**src/rtl/lane_scroller.sv**
```systemverilog
// N-lane horizontal scroller: each lane moves its equally spaced objects one pixel
// per lane tick, left or right, wrapping across the playfield edges.
module lane_scroller #(
    parameter int NUM_LANES     = 6,
    parameter int OBJS_PER_LANE = 2,
    parameter int X_W           = 10,
    parameter int DIV_W         = 24,
    parameter int X_LEFT        = 96,
    parameter int X_RIGHT       = 544,
    parameter int OBJ_SPACING   = 300
) (
    input  logic                                   clk,
    input  logic                                   reset_n,
    input  logic                                   restart,
    input  logic                                   run,
    input  logic [2:0]                             speed_shift,
    input  logic [NUM_LANES-1:0]                   lane_dir,
    input  logic [NUM_LANES*X_W-1:0]               lane_len,
    input  logic [NUM_LANES*DIV_W-1:0]             lane_div,
    output logic [NUM_LANES*OBJS_PER_LANE*X_W-1:0] obj_x,
    output logic [NUM_LANES*X_W-1:0]               obj_len,
    output logic [NUM_LANES*2-1:0]                 lane_step
);

    function automatic logic [X_W-1:0] init_x(input int k);
        return X_W'(X_LEFT + k * OBJ_SPACING);
    endfunction

    genvar gi, gk;
    generate
        for (gi = 0; gi < NUM_LANES; gi++) begin : g_lane
            logic [DIV_W-1:0] cnt_q, cnt_d, eff;
            logic             dir_q, dir_d;
            logic [X_W-1:0]   len_q, len_d;
            logic [1:0]       step_q, step_d;
            logic [X_W-1:0]   x_q [OBJS_PER_LANE];
            logic [X_W-1:0]   x_d [OBJS_PER_LANE];
            logic             tick;
            logic [X_W-1:0]   wrap_lo;

            always_comb begin
                eff     = lane_div[gi*DIV_W +: DIV_W] >> speed_shift;
                // >= rather than == so a divider lowered below cnt ticks next cycle
                tick    = run && (cnt_q >= eff);
                wrap_lo = X_W'(X_LEFT) - len_q;
                cnt_d   = cnt_q;
                dir_d   = dir_q;
                len_d   = len_q;
                step_d  = 2'b00;
                for (int k = 0; k < OBJS_PER_LANE; k++) begin
                    x_d[k] = x_q[k];
                end
                if (restart) begin
                    cnt_d = '0;
                    dir_d = lane_dir[gi];
                    len_d = lane_len[gi*X_W +: X_W];
                    for (int k = 0; k < OBJS_PER_LANE; k++) begin
                        x_d[k] = init_x(k);
                    end
                end else if (tick) begin
                    cnt_d  = '0;
                    step_d = dir_q ? 2'b01 : 2'b11;
                    for (int k = 0; k < OBJS_PER_LANE; k++) begin
                        if (dir_q) begin
                            x_d[k] = (x_q[k] >= X_W'(X_RIGHT)) ? wrap_lo : x_q[k] + X_W'(1);
                        end else begin
                            x_d[k] = (x_q[k] <= wrap_lo) ? X_W'(X_RIGHT) : x_q[k] - X_W'(1);
                        end
                    end
                end else if (run) begin
                    cnt_d = cnt_q + DIV_W'(1);
                end
            end

            always_ff @(posedge clk) begin
                if (!reset_n) begin
                    cnt_q  <= '0;
                    dir_q  <= lane_dir[gi];
                    len_q  <= lane_len[gi*X_W +: X_W];
                    step_q <= 2'b00;
                    for (int k = 0; k < OBJS_PER_LANE; k++) begin
                        x_q[k] <= init_x(k);
                    end
                end else begin
                    cnt_q  <= cnt_d;
                    dir_q  <= dir_d;
                    len_q  <= len_d;
                    step_q <= step_d;
                    for (int k = 0; k < OBJS_PER_LANE; k++) begin
                        x_q[k] <= x_d[k];
                    end
                end
            end

            for (gk = 0; gk < OBJS_PER_LANE; gk++) begin : g_obj
                assign obj_x[(gi*OBJS_PER_LANE+gk)*X_W +: X_W] = x_q[gk];
            end
            assign obj_len[gi*X_W +: X_W] = len_q;
            assign lane_step[gi*2 +: 2]   = step_q;
        end
    endgenerate

endmodule

```
**config.mk**
```make
export PLATFORM = asap7
export DESIGN_NAME = lane_scroller
export DESIGN_NICKNAME = d
export VERILOG_FILES = /design/src/rtl/lane_scroller.sv
export SDC_FILE = /design/constraint.sdc
export NUM_CORES = 1
export LEC_CHECK = 0
export ABC_AREA = 1
export BUFFER_PORTS_ARGS = -buffer_cell BUFx2_ASAP7_75t_R
export CAP_MARGIN = 10
export CORE_MARGIN = 2
export CORE_UTILIZATION = 35
export CORNER = BC
export DETAILED_ROUTE_END_ITERATION = 8
export PLACE_DENSITY = 0.56
export SLEW_MARGIN = 20
export SYNTH_ARGS = -nofsm -noshare
export SYNTH_HDL_FRONTEND = slang
export SYNTH_SLANG_ARGS = --single-unit
```
**constraint.sdc**
```tcl
# times in ps, capacitances in fF
create_clock -name clk -period 385 [get_ports clk]
set_clock_uncertainty 5 [all_clocks]
set_input_delay 0 -clock clk [delete_from_list [all_inputs] [get_ports clk]]
set_output_delay 0 -clock clk [all_outputs]
set_load 5 [all_outputs]
```
==> metrics.md, run 1 <==
| Metric | Value |
|---|---|
| Vias | 61,452 |
| Final setup violation count | 0 |
| First-pass GRT wire length | between 30,000 and 40,000 µm |
| Root buf cell | BUFx16f |
| Cells after synthesis | 6,957 |
| Commonest cells post-synth | NAND2x1, INVx1, OAI21x1 |
| Rows | 169 |
| FF+latch count, synth | 342 |
| Post-DP HPWL | 16,500 µm |
| Crit path max fanout | 43 |
| Vias in the first global route | 55,877 |
| Final hold violations | 0 |
| M3 Track Usage GR | 19.7% |
| Synthesized area per cell | 0.106 µm² |
| Routed wire length | ~21,000 µm |
| Worst Hold Depth | 9 |
| Slew @ Worst Pin | 258 ps |
| CTS clk-pin slew, worst paths | about 14 ps |
| Final Slew Violations | 0 |
| Max_slew headroom | 19.3% |
| Fraction of layout cells with a size suffix above 1 | 23.5% |
| Number of I/O pins | 409 |
| Sink Count | 342 |
| Final-layout fill cell count | 10,586 |
| Post-Synthesis Cell Area | 736 µm² |
| Worst path required time | between 400 and 500 ps |
| Setup crit end kind | flip-flop |
| Port Buffer Count | between 400 and 500 |
| Synth area leader | OAI21x1 |
| CP Launch Type | input pin |
| Area of the multi-input gates | 561 µm² |
| TNS Setup | 0 ps |
| H-tree levels | 1 |
| CTS tree | built |
| Top cells by area, synth | OAI21x1, DFFHQNx1, NAND2x1, AOI21x1, NOR2x1 |
| Final period util | 95.4% |
| Dpl ws | -14.9 ps |
| DR WL/cell | 2.54 µm |
| Chip width | 49.9 µm |
| CTS buffer count | 25 |
| Yosys warns | 1 |
| Async S/R FF share, synth | 0% |
| Reg2Reg Depth | 16 |
| Core ar. | 0.00209 mm² |
| Sw Share | between 30% and 40% |
| R2R setup slack | 28 ps |
| Dpl cell area | roughly 760 µm² |
| # nets final | 7,946 |
| Pint | 3.16 mW |
| Post-cts sizing count | 0 |
| GR Overflow Total | 0 |
| Most used DFF post-synth | DFFHQNx1 |
| Logic pwr share | 42.5% |
| Post-DR vias/cell | 7.52 |
| Top Usage Layer GRT | M2 |
| P per Cell Area | 6320 mW/mm² |
| Syn_nets | 7,174 |
| Ant diodes | 0 |
| Tmin final | 367 ps |
| RSZ-0062 raised after global routing | false |
| Initial Utilization | a little over a third |
| Flop pwr share | 27.1% |
| Full die area | 0.00249 mm² |
| Arr. time, crit path | about 420 ps |
| Post-DRT Antenna Nets | 0 |
| Area growth syn-to-layout | 10.6% |
| Register area | 99.7 µm² |
| MaxCap Viol Count | 0 |
| Clock power frac | 30.5% |
| Achievable clock frequency | 2.72 GHz |
| Final instance area | 814 µm² |
| Grt M2 use | 21.8% |
| Tot GR Track Use | under 10% |
| Sequential share of the synthesized area | 13.5% |
| M4 usage | 2.52% |
| DRT iter0 DRCs | just under 1,000 |
| Synth top area share | 14.1% |
| Final core occ | 39.0% |
| Final worst setup slack | 17.6 ps |
| Drt pass-1 iters | 6 |
| Die H | approximately 50 µm |
| Critical path class | input pin to flip-flop |
| Most common cell in the synthesized netlist | NAND2x1 |
| Max IR drop VDD | 4.68 mV |
| Clk Latency, worst-skew pair | roughly 73 ps |
| Largest net degree at the start of global routing | 64 |
| GP Congestion | 0.602 |
| Status | finished, final reports clean |
| Distinct cell type count after synthesis | 43 |
| P_leak | 523 nW |
| Switching pwr | 1.98 mW |
| Remaining DRCs | 0 |
| HP Class | input pin to flip-flop |
| CTS Buffer Depth | 3 |
## critical path, cell delays in order
cell	delay, ps
BUFx8	20
BUFx6f	20
NAND2x1	68
AOI21x1	23
OAI21x1	18
XOR2x2	31
NOR3x2	13
INVx2	10
NOR2x1	11
NAND2x1	12
OAI21x1	8
OAI21x1	30
NAND2x2	38
OAI22x1	19
## cell type report
| cell class | instances | area share, % |
|---|---|---|
| multi-input combinational | 5354 | 68.9 |
| sequential | 342 | 12.3 |
| timing repair buffer | 1102 | 10.8 |
| inverter | 904 | 4.92 |
| tap | 423 | 1.52 |
| clock buffer | 36 | 1.51 |
| clock inverter | 9 | 0.127 |
## cells in the final DEF (no fill, tap or decap), drive strengths merged, types with 27 or more instances in the layout
cell type	synthesis	routed
NOR2	818	818
NAND2	1125	1125
AND2	200	200
XOR2	237	237
OA21	118	118
NAND3	133	133
INV	904	912
DFFHQN	342	342
AOI21	728	728
AND3	333	333
OAI21	888	888
NOR3	60	60
AO21	518	518
OR4	27	27
BUF	357	1138
## stage by stage
stage                     power (mW)  hold slack (ps)  std cells
after detailed placement        3.48             10.6       7618
after global routing            5.30             14.1       8170
final                           5.14             18.9       8170
after CTS                       5.16           0.0756       8170
after global placement          3.47             10.4       7618
after floorplan                 3.19            -1.42       6957
## cell families after synthesis
| kind of cell | after synthesis | synth area share, % |
|---|---|---|
| AOI/OAI and AO/OA | 2334 | 35.0 |
| and+or+nand+nor | 2758 | 35.5 |
| xor gates and xnor gates | 238 | 5.19 |
| adders and majority gates | 24 | 0.428 |
| DFF | 342 | 13.5 |
| buffers and inverters | 1261 | 10.3 |
## layer usage
metal	up-vias	routed length, µm
M7	-	0
M6	0	0
M2	33768	7900
M5	2	926
M1	24316	-
M4	382	1920
M3	2984	9970
## worst paths after layout
path | startpoint | endpoint
setup / recovery | speed_shift[0] | g_lane[2].x_q[0][3]$_SDFFE_PP0P_
hold / removal | lane_dir[0] | g_lane[0].dir_q$_DFFE_PP_
setup reg to reg | g_lane[4].len_q[1]$_DFFE_PP_ | g_lane[4].x_q[0][12]$_SDFFE_PP1P_
hold reg to reg | g_lane[3].cnt_q[21]$_SDFFE_PP0P_ | g_lane[3].cnt_q[21]$_SDFFE_PP0P_
## what timing repair did
| action | CTS | global route |
|---|---|---|
| setup buffers | 0 | 0 |
| hold buffers | 507 | 0 |
| hold endpoints to repair | 115 | 0 |
## flip-flops by register name, summed over array words and instances, names as in the netlist
name / count
g_lane.cnt_q: 144
g_lane.step_q: 12
g_lane.dir_q: 6
g_lane.x_q: 120
g_lane.len_q: 60
## power by group through the flow
stage	sequential [mW]	clock [mW]	combinational, mW
2_1_floorplan	1.43	0	1.77
3_3_place_gp	1.43	0	2.03
3_5_place_dp	1.43	0	2.04
4_1_cts	1.39	1.59	2.17
5_1_grt	1.39	1.63	2.27
6_report	1.39	1.57	2.18
(Power assumes the default switching activity.)
==> inputs of run 2 (changes only) <==
Settings changed: CORE_UTILIZATION 35 to 32, PLACE_DENSITY 0.56 to 0.53.
==> run 2 against run 1 <==
Effect of this change: combinational power about the same; largest power group unchanged; clock power increased by 5%; setup slack improved by 6.9 ps.
==> metrics.md, run 2 (synthesis results as in run 1) <==
| Metric | Value |
|---|---|
| Status | finished, final reports clean |
| Final period util | 93.7% |
| HP Class | input pin to flip-flop |
| P per Cell Area | 6410 mW/mm² |
| CTS buffer count | 25 |
| Crit path max fanout | 7 |
| Root buf cell | BUFx16f |
| # nets final | 7,947 |
| CTS clk-pin slew, worst paths | 12 ps |
| Number of I/O pins | 409 |
| Dpl ws | -6.75 ps |
| Sink Count | between 300 and 400 |
| Crit path max-delay family | simple AND/OR/NAND/NOR gates |
| Vias in the first global route | roughly 56,000 |
| Chip width | 52.0 µm |
| First-pass GRT wire length | between 30,000 and 40,000 µm |
| DRT iter0 DRCs | 881 |
| Critical path class | flip-flop to flip-flop |
| Slew @ Worst Pin | 173 ps |
| Largest net degree at the start of global routing | 52 |
| Arr. time, crit path | 419 ps |
| Post-cts sizing count | 0 |
| Most frequent cells in the layout | NAND2x1, BUFx2, INVx1 |
| H-tree levels | 1 |
| GP Congestion | 0.593 |
| CP Cell Sequence | NAND2x1 > NOR2x1 > AOI21x1 > NOR2x2 > INVx1 > NAND2x2 > XOR2x2 > NAND2x1 > NOR2x1 > NAND2x1 > NOR2x1 > INVx1 > OAI21x1 > OAI21x1 > NOR2x1 > NOR2x1 |
| Routed wire length on M4 | around 1800 µm |
| Port Buffer Count | between 400 and 500 |
| RSZ-0062 raised after global routing | false |
| Rows | 177 |
| Ant diodes | 0 |
| Fraction of layout cells with a size suffix above 1 | about a quarter |
| DR WL M3 | between 10,000 and 15,000 µm |
| Biggest register | g_lane.cnt_q |
| Achievable clock frequency | 2.77 GHz |
| M2 WL | 8620 µm |
| Remaining DRCs | 0 |
| Final setup violation count | 0 |
| Full die area | 0.00270 mm² |
| Area of the multi-input gates | 561 µm² |
| Worst Path Buf+Inv | 2 |
| Commonest non-fill, non-tap cell in the layout | NAND2x1 |
| DR WL/cell | 2.57 µm |
| Max IR drop VDD | 5.57 mV |
| Post-DR vias/cell | 7.49 |
| Area growth syn-to-layout | 10.6% |
| Core ar. | roughly 0.0023 mm² |
| Worst path required time | 444 ps |
| Crit path largest cell delay | 45 ps |
| Tot GR Track Use | 9.05% |
| Setup crit end kind | flip-flop |
| Tmin final | 361 ps |
| Final std cells w/o fill | slightly above 8,000 |
| CTS tree | built |
| Final Slew Violations | 0 |
| Cell mode on critical path | NOR2x1 |
| Register area | 99.7 µm² |
| Final hold violations | 0 |
| Max_slew headroom | 46.0% |
| Final-layout fill cell count | 11,285 |
| Hold Slack | ~17 ps |
| CP Launch Type | flip-flop |
| Vias | 61,358 |
| Max FFs per register | 144 |
| Largest registers | g_lane.cnt_q x144, g_lane.x_q x120, g_lane.len_q x60 |
| Post-DP HPWL | between 15,000 and 20,000 µm |
| Die H | 52.0 µm |
| Drt pass-1 iters | 4 |
| Routed wire length | 21,100 µm |
| Placed Cells incl. Taps | 7,643 |
| Postcts setup bufs | 0 |
| GR Overflow Total | 0 |
| Slowest cell on crit path | DFFHQNx1 |
| MaxCap Viol Count | 0 |
| CTS Buffer Depth | 3 |
| Final worst setup slack | roughly 24 ps |
| P_leak | 522 nW |
| Clk Latency, worst-skew pair | between 70 and 80 ps |
| Post-DRT Antenna Nets | 0 |
| Initial Utilization | 32.2% |
## run 2: layout make-up
cell class                 count  area share [%]
clock buffer                  38            1.64
clock inverter                 8           0.118
inverter                     904            4.91
multi-input combinational   5354            68.8
sequential                   342            12.2
tap                          443            1.59
timing repair buffer        1103            10.7
## run 2: what timing repair did
item / CTS / global route
endpoints found under the setup margin: 0 / 0
hold buffers: 503 / 0
hold endpoints to repair: 104 / 0
## run 2: routing by layer
layer | global-route usage (%) | share of wire [%]
M2 | 21.6 | 41
M3 | 18.3 | 48
M4 | 2.24 | 8.5
M5 | 1.58 | 2.7
M6 | 0 | 0.014
M7 | 0 | 0
## run 2: worst paths after layout
path / start / end / slack (ps) / cells after the start
max: g_lane[4].len_q[1]$_DFFE_PP_ / g_lane[4].x_q[0][17]$_SDFFE_PP1P_ / 24 / 16
min: reset_n / g_lane[5].x_q[0][5]$_SDFFE_PP1P_ / 17 / 7
max reg2reg: g_lane[4].len_q[1]$_DFFE_PP_ / g_lane[4].x_q[0][17]$_SDFFE_PP1P_ / 24 / 16
min reg2reg: g_lane[3].cnt_q[21]$_SDFFE_PP0P_ / g_lane[3].cnt_q[21]$_SDFFE_PP0P_ / 36 / 1
## run 2: through the flow
step	TNS [ps]	total power, mW	utilization, %	cell area, µm²
after floorplan	0	3.19	-	736
after global placement	-21.1	3.47	33.4	764
after detailed placement	-85.4	3.48	33.4	764
after CTS	0	5.25	35.6	815
after global routing	0	5.39	35.6	815
final	0	5.22	35.6	815
## run 2: worst reg2reg max path: stages (launching register included)
cell	delay (ps)
DFFHQNx1	45
NAND2x1	22
NOR2x1	27
AOI21x1	36
NOR2x2	21
INVx1	18
NAND2x2	16
XOR2x2	26
NAND2x1	17
NOR2x1	20
NAND2x1	13
NOR2x1	12
INVx1	10
OAI21x1	23
OAI21x1	17
NOR2x1	10
NOR2x1	10
## run 2: power by group
group / switching, mW / internal (mW)
combinational: 1.35 / 0.830
clock: 0.599 / 1.05
sequential: 0.0307 / 1.36
total: 1.98 / 3.24
==> inputs of run 3 (changes only) <==
Settings changed: CORE_UTILIZATION 32 to 61, CTS_BUF_LIST from default to BUFx8_ASAP7_75t_R BUFx16f_ASAP7_75t_R, PLACE_DENSITY 0.53 to 0.85.
==> run 3 against run 2 <==
Effect of this change: largest power group unchanged; combinational power barely moved; routed wire length down 8.1%; largest cell class unchanged; sequential share of layout area is 0.24 points higher; via count increased by 2.5%; sequential cell count did not move.
==> metrics.md, run 3 (synthesis results as in run 1) <==
| Metric | Value |
|---|---|
| Vias | 62,893 |
| Commonest non-fill, non-tap cell in the layout | NAND2x1 |
| MaxCap Viol Count | 0 |
| Crit path largest cell delay | 47 ps |
| Reg2Reg Launch Point | g_lane[4].len_q[1]$_DFFE_PP_ |
| Max_slew headroom | 27.3% |
| Setup crit end kind | flip-flop |
| Arr. time, crit path | 422 ps |
| CTS buffer count | 22 |
| Achievable clock frequency | 2.76 GHz |
| Postcts setup bufs | 0 |
| Post-DP HPWL | ~14,000 µm |
| Critical path class | flip-flop to flip-flop |
| Drt pass-1 iters | 6 |
| Final instance area | approximately 800 µm² |
| Core ar. | 0.00120 mm² |
| Largest net degree at the start of global routing | 61 |
| Max FFs per register | 144 |
| Crit path max-delay family | simple AND/OR/NAND/NOR gates |
| Die H | 38.7 µm |
| H-tree levels | 1 |
| Final worst setup slack | about 22 ps |
| Dpl cell area | 755 µm² |
| Hold path start | run |
| Slew @ Worst Pin | 233 ps |
| CTS tree | built |
| Final hold violations | 0 |
| Reg2Reg Depth | 15 |
| CTS clk-pin slew, worst paths | 16 ps |
| Slowest cell on crit path | DFFHQNx1 |
| Vias in the first global route | 58,028 |
| Worst Hold Depth | 6 |
| Hold Slack | 8.85 ps |
| Post-DRT Antenna Nets | 0 |
| P per Cell Area | 5940 mW/mm² |
| Worst Path Buf+Inv | 2 |
| Routed wire length | approximately 19,000 µm |
| DR WL/cell | around 2.4 µm |
| GR Overflow Total | 0 |
| Tot GR Track Use | between 10% and 20% |
| Most frequent cells in the layout | NAND2x1, INVx1, OAI21x1 |
| Tmin final | 363 ps |
| Port Buffer Count | 408 |
| Max IR drop VDD | approximately 5 mV |
| DRT iter0 DRCs | ~970 |
| P_leak | 512 nW |
| Clk Latency, worst-skew pair | 76 ps |
| Final period util | a little over nine tenths |
| Number of I/O pins | 409 |
| Ant diodes | 0 |
| Status | finished, final reports clean |
| CP Cell Sequence | NAND2x1 > NOR2x1 > AOI21x1 > NOR2x2 > INVx1 > NAND2x2 > XOR2x2 > NAND2x1 > NOR2x1 > NAND2x1 > NOR2x1 > INVx1 > OAI21x1 > OA21x2 > OAI21x1 |
| Largest registers | g_lane.cnt_q x144, g_lane.x_q x120, g_lane.len_q x60 |
| # nets final | 7,862 |
| Final setup violation count | 0 |
| GP Congestion | 0.622 |
| Final Slew Violations | 0 |
| Final Power | 4.74 mW |
| Area growth syn-to-layout | 8.52% |
| Crit Reg-Reg Endpoint | g_lane[4].x_q[0][14]$_SDFFE_PP0P_ |
| Chip width | around 39 µm |
| Post-DR vias/cell | approximately 7.9 |
| Biggest register | g_lane.cnt_q |
| End of the worst hold path | g_lane[3].cnt_q[2]$_SDFFE_PP0P_ |
| R2R setup slack | 22 ps |
| Fraction of layout cells with a size suffix above 1 | 22.6% |
| Initial Utilization | 61.4% |
| Root buf cell | BUFx8 |
| CTS Buffer Depth | 3 |
| Crit path max fanout | 7 |
| Sink Count | between 300 and 400 |
| CP Launch Type | flip-flop |
| RSZ-0062 raised after global routing | false |
| Worst path required time | 444 ps |
| Dpl ws | -13.7 ps |
| First-pass GRT wire length | 29,700 µm |
| Rows | approximately 130 |
| HP Class | input pin to flip-flop |
| TNS Setup | 0 ps |
| Remaining DRCs | 0 |
| Full die area | between 0.0015 and 0.002 mm² |
run 3: worst max path at each step:
stage	start	to	slack, ps	cells past startpoint
floorplan	g_lane[4].len_q[0]$_DFFE_PP_	g_lane[4].x_q[0][18]$_SDFFE_PP1P_	47	16
global placement	speed_shift[0]	g_lane[1].x_q[0][9]$_SDFFE_PP0P_	-13	20
detailed placement	speed_shift[0]	g_lane[1].x_q[0][0]$_SDFFE_PP0P_	-14	18
CTS	g_lane[4].len_q[1]$_DFFE_PP_	g_lane[4].x_q[0][17]$_SDFFE_PP1P_	31	16
global route	g_lane[4].len_q[1]$_DFFE_PP_	g_lane[4].x_q[0][10]$_SDFFE_PP0P_	10	15
finish	g_lane[4].len_q[1]$_DFFE_PP_	g_lane[4].x_q[0][14]$_SDFFE_PP0P_	22	15
run 3: cell type report:
| cell class | count | area [µm²] |
|---|---|---|
| clock inverter | 10 | 0.977 |
| timing repair buffer | 1021 | 79.8 |
| multi-input combinational | 5354 | 561 |
| fill | 5828 | 399 |
| tap | 321 | 9.36 |
| clock buffer | 29 | 8.43 |
| inverter | 904 | 40.0 |
| sequential | 342 | 99.7 |
run 3: repair_timing:
action                    4_1_cts  5_1_grt
resized for setup               0        0
hold buffers                  467        0
hold endpoints to repair       86        0
run 3: where the power goes:
group	internal [mW]	leakage [nW]	switching [mW]
Sequential	1.36	54.1	0.0324
Combinational	0.811	448	1.35
Clock	0.631	8.99	0.558
run 3: through the flow:
stage,utilization (%),instances
floorplan,-,6957
CTS,66.7,7981
global placement,63.1,7475
detailed placement,63.1,7475
finish,66.7,7981
global route,66.7,7981
run 3: metal layers:
metal	track usage [%]	routed length, µm	part of all wire, %	vias up
M7	0.0223	3	0.015	-
M6	0.0164	6	0.031	2
M5	3.58	791	4.1	10
M4	4.97	2780	14	617
M3	31.9	9610	50	4581
M2	32.2	6190	32	33538
M1	-	-	-	24145
run 3: worst reg2reg max path: cells and delay by family, from the launching register on:
kind / cells / stage delay [ps]
simple gates: 8 / 150
compound gates: 4 / 94
buf+inv: 2 / 28
flops: 1 / 47
xor+xnor: 1 / 25
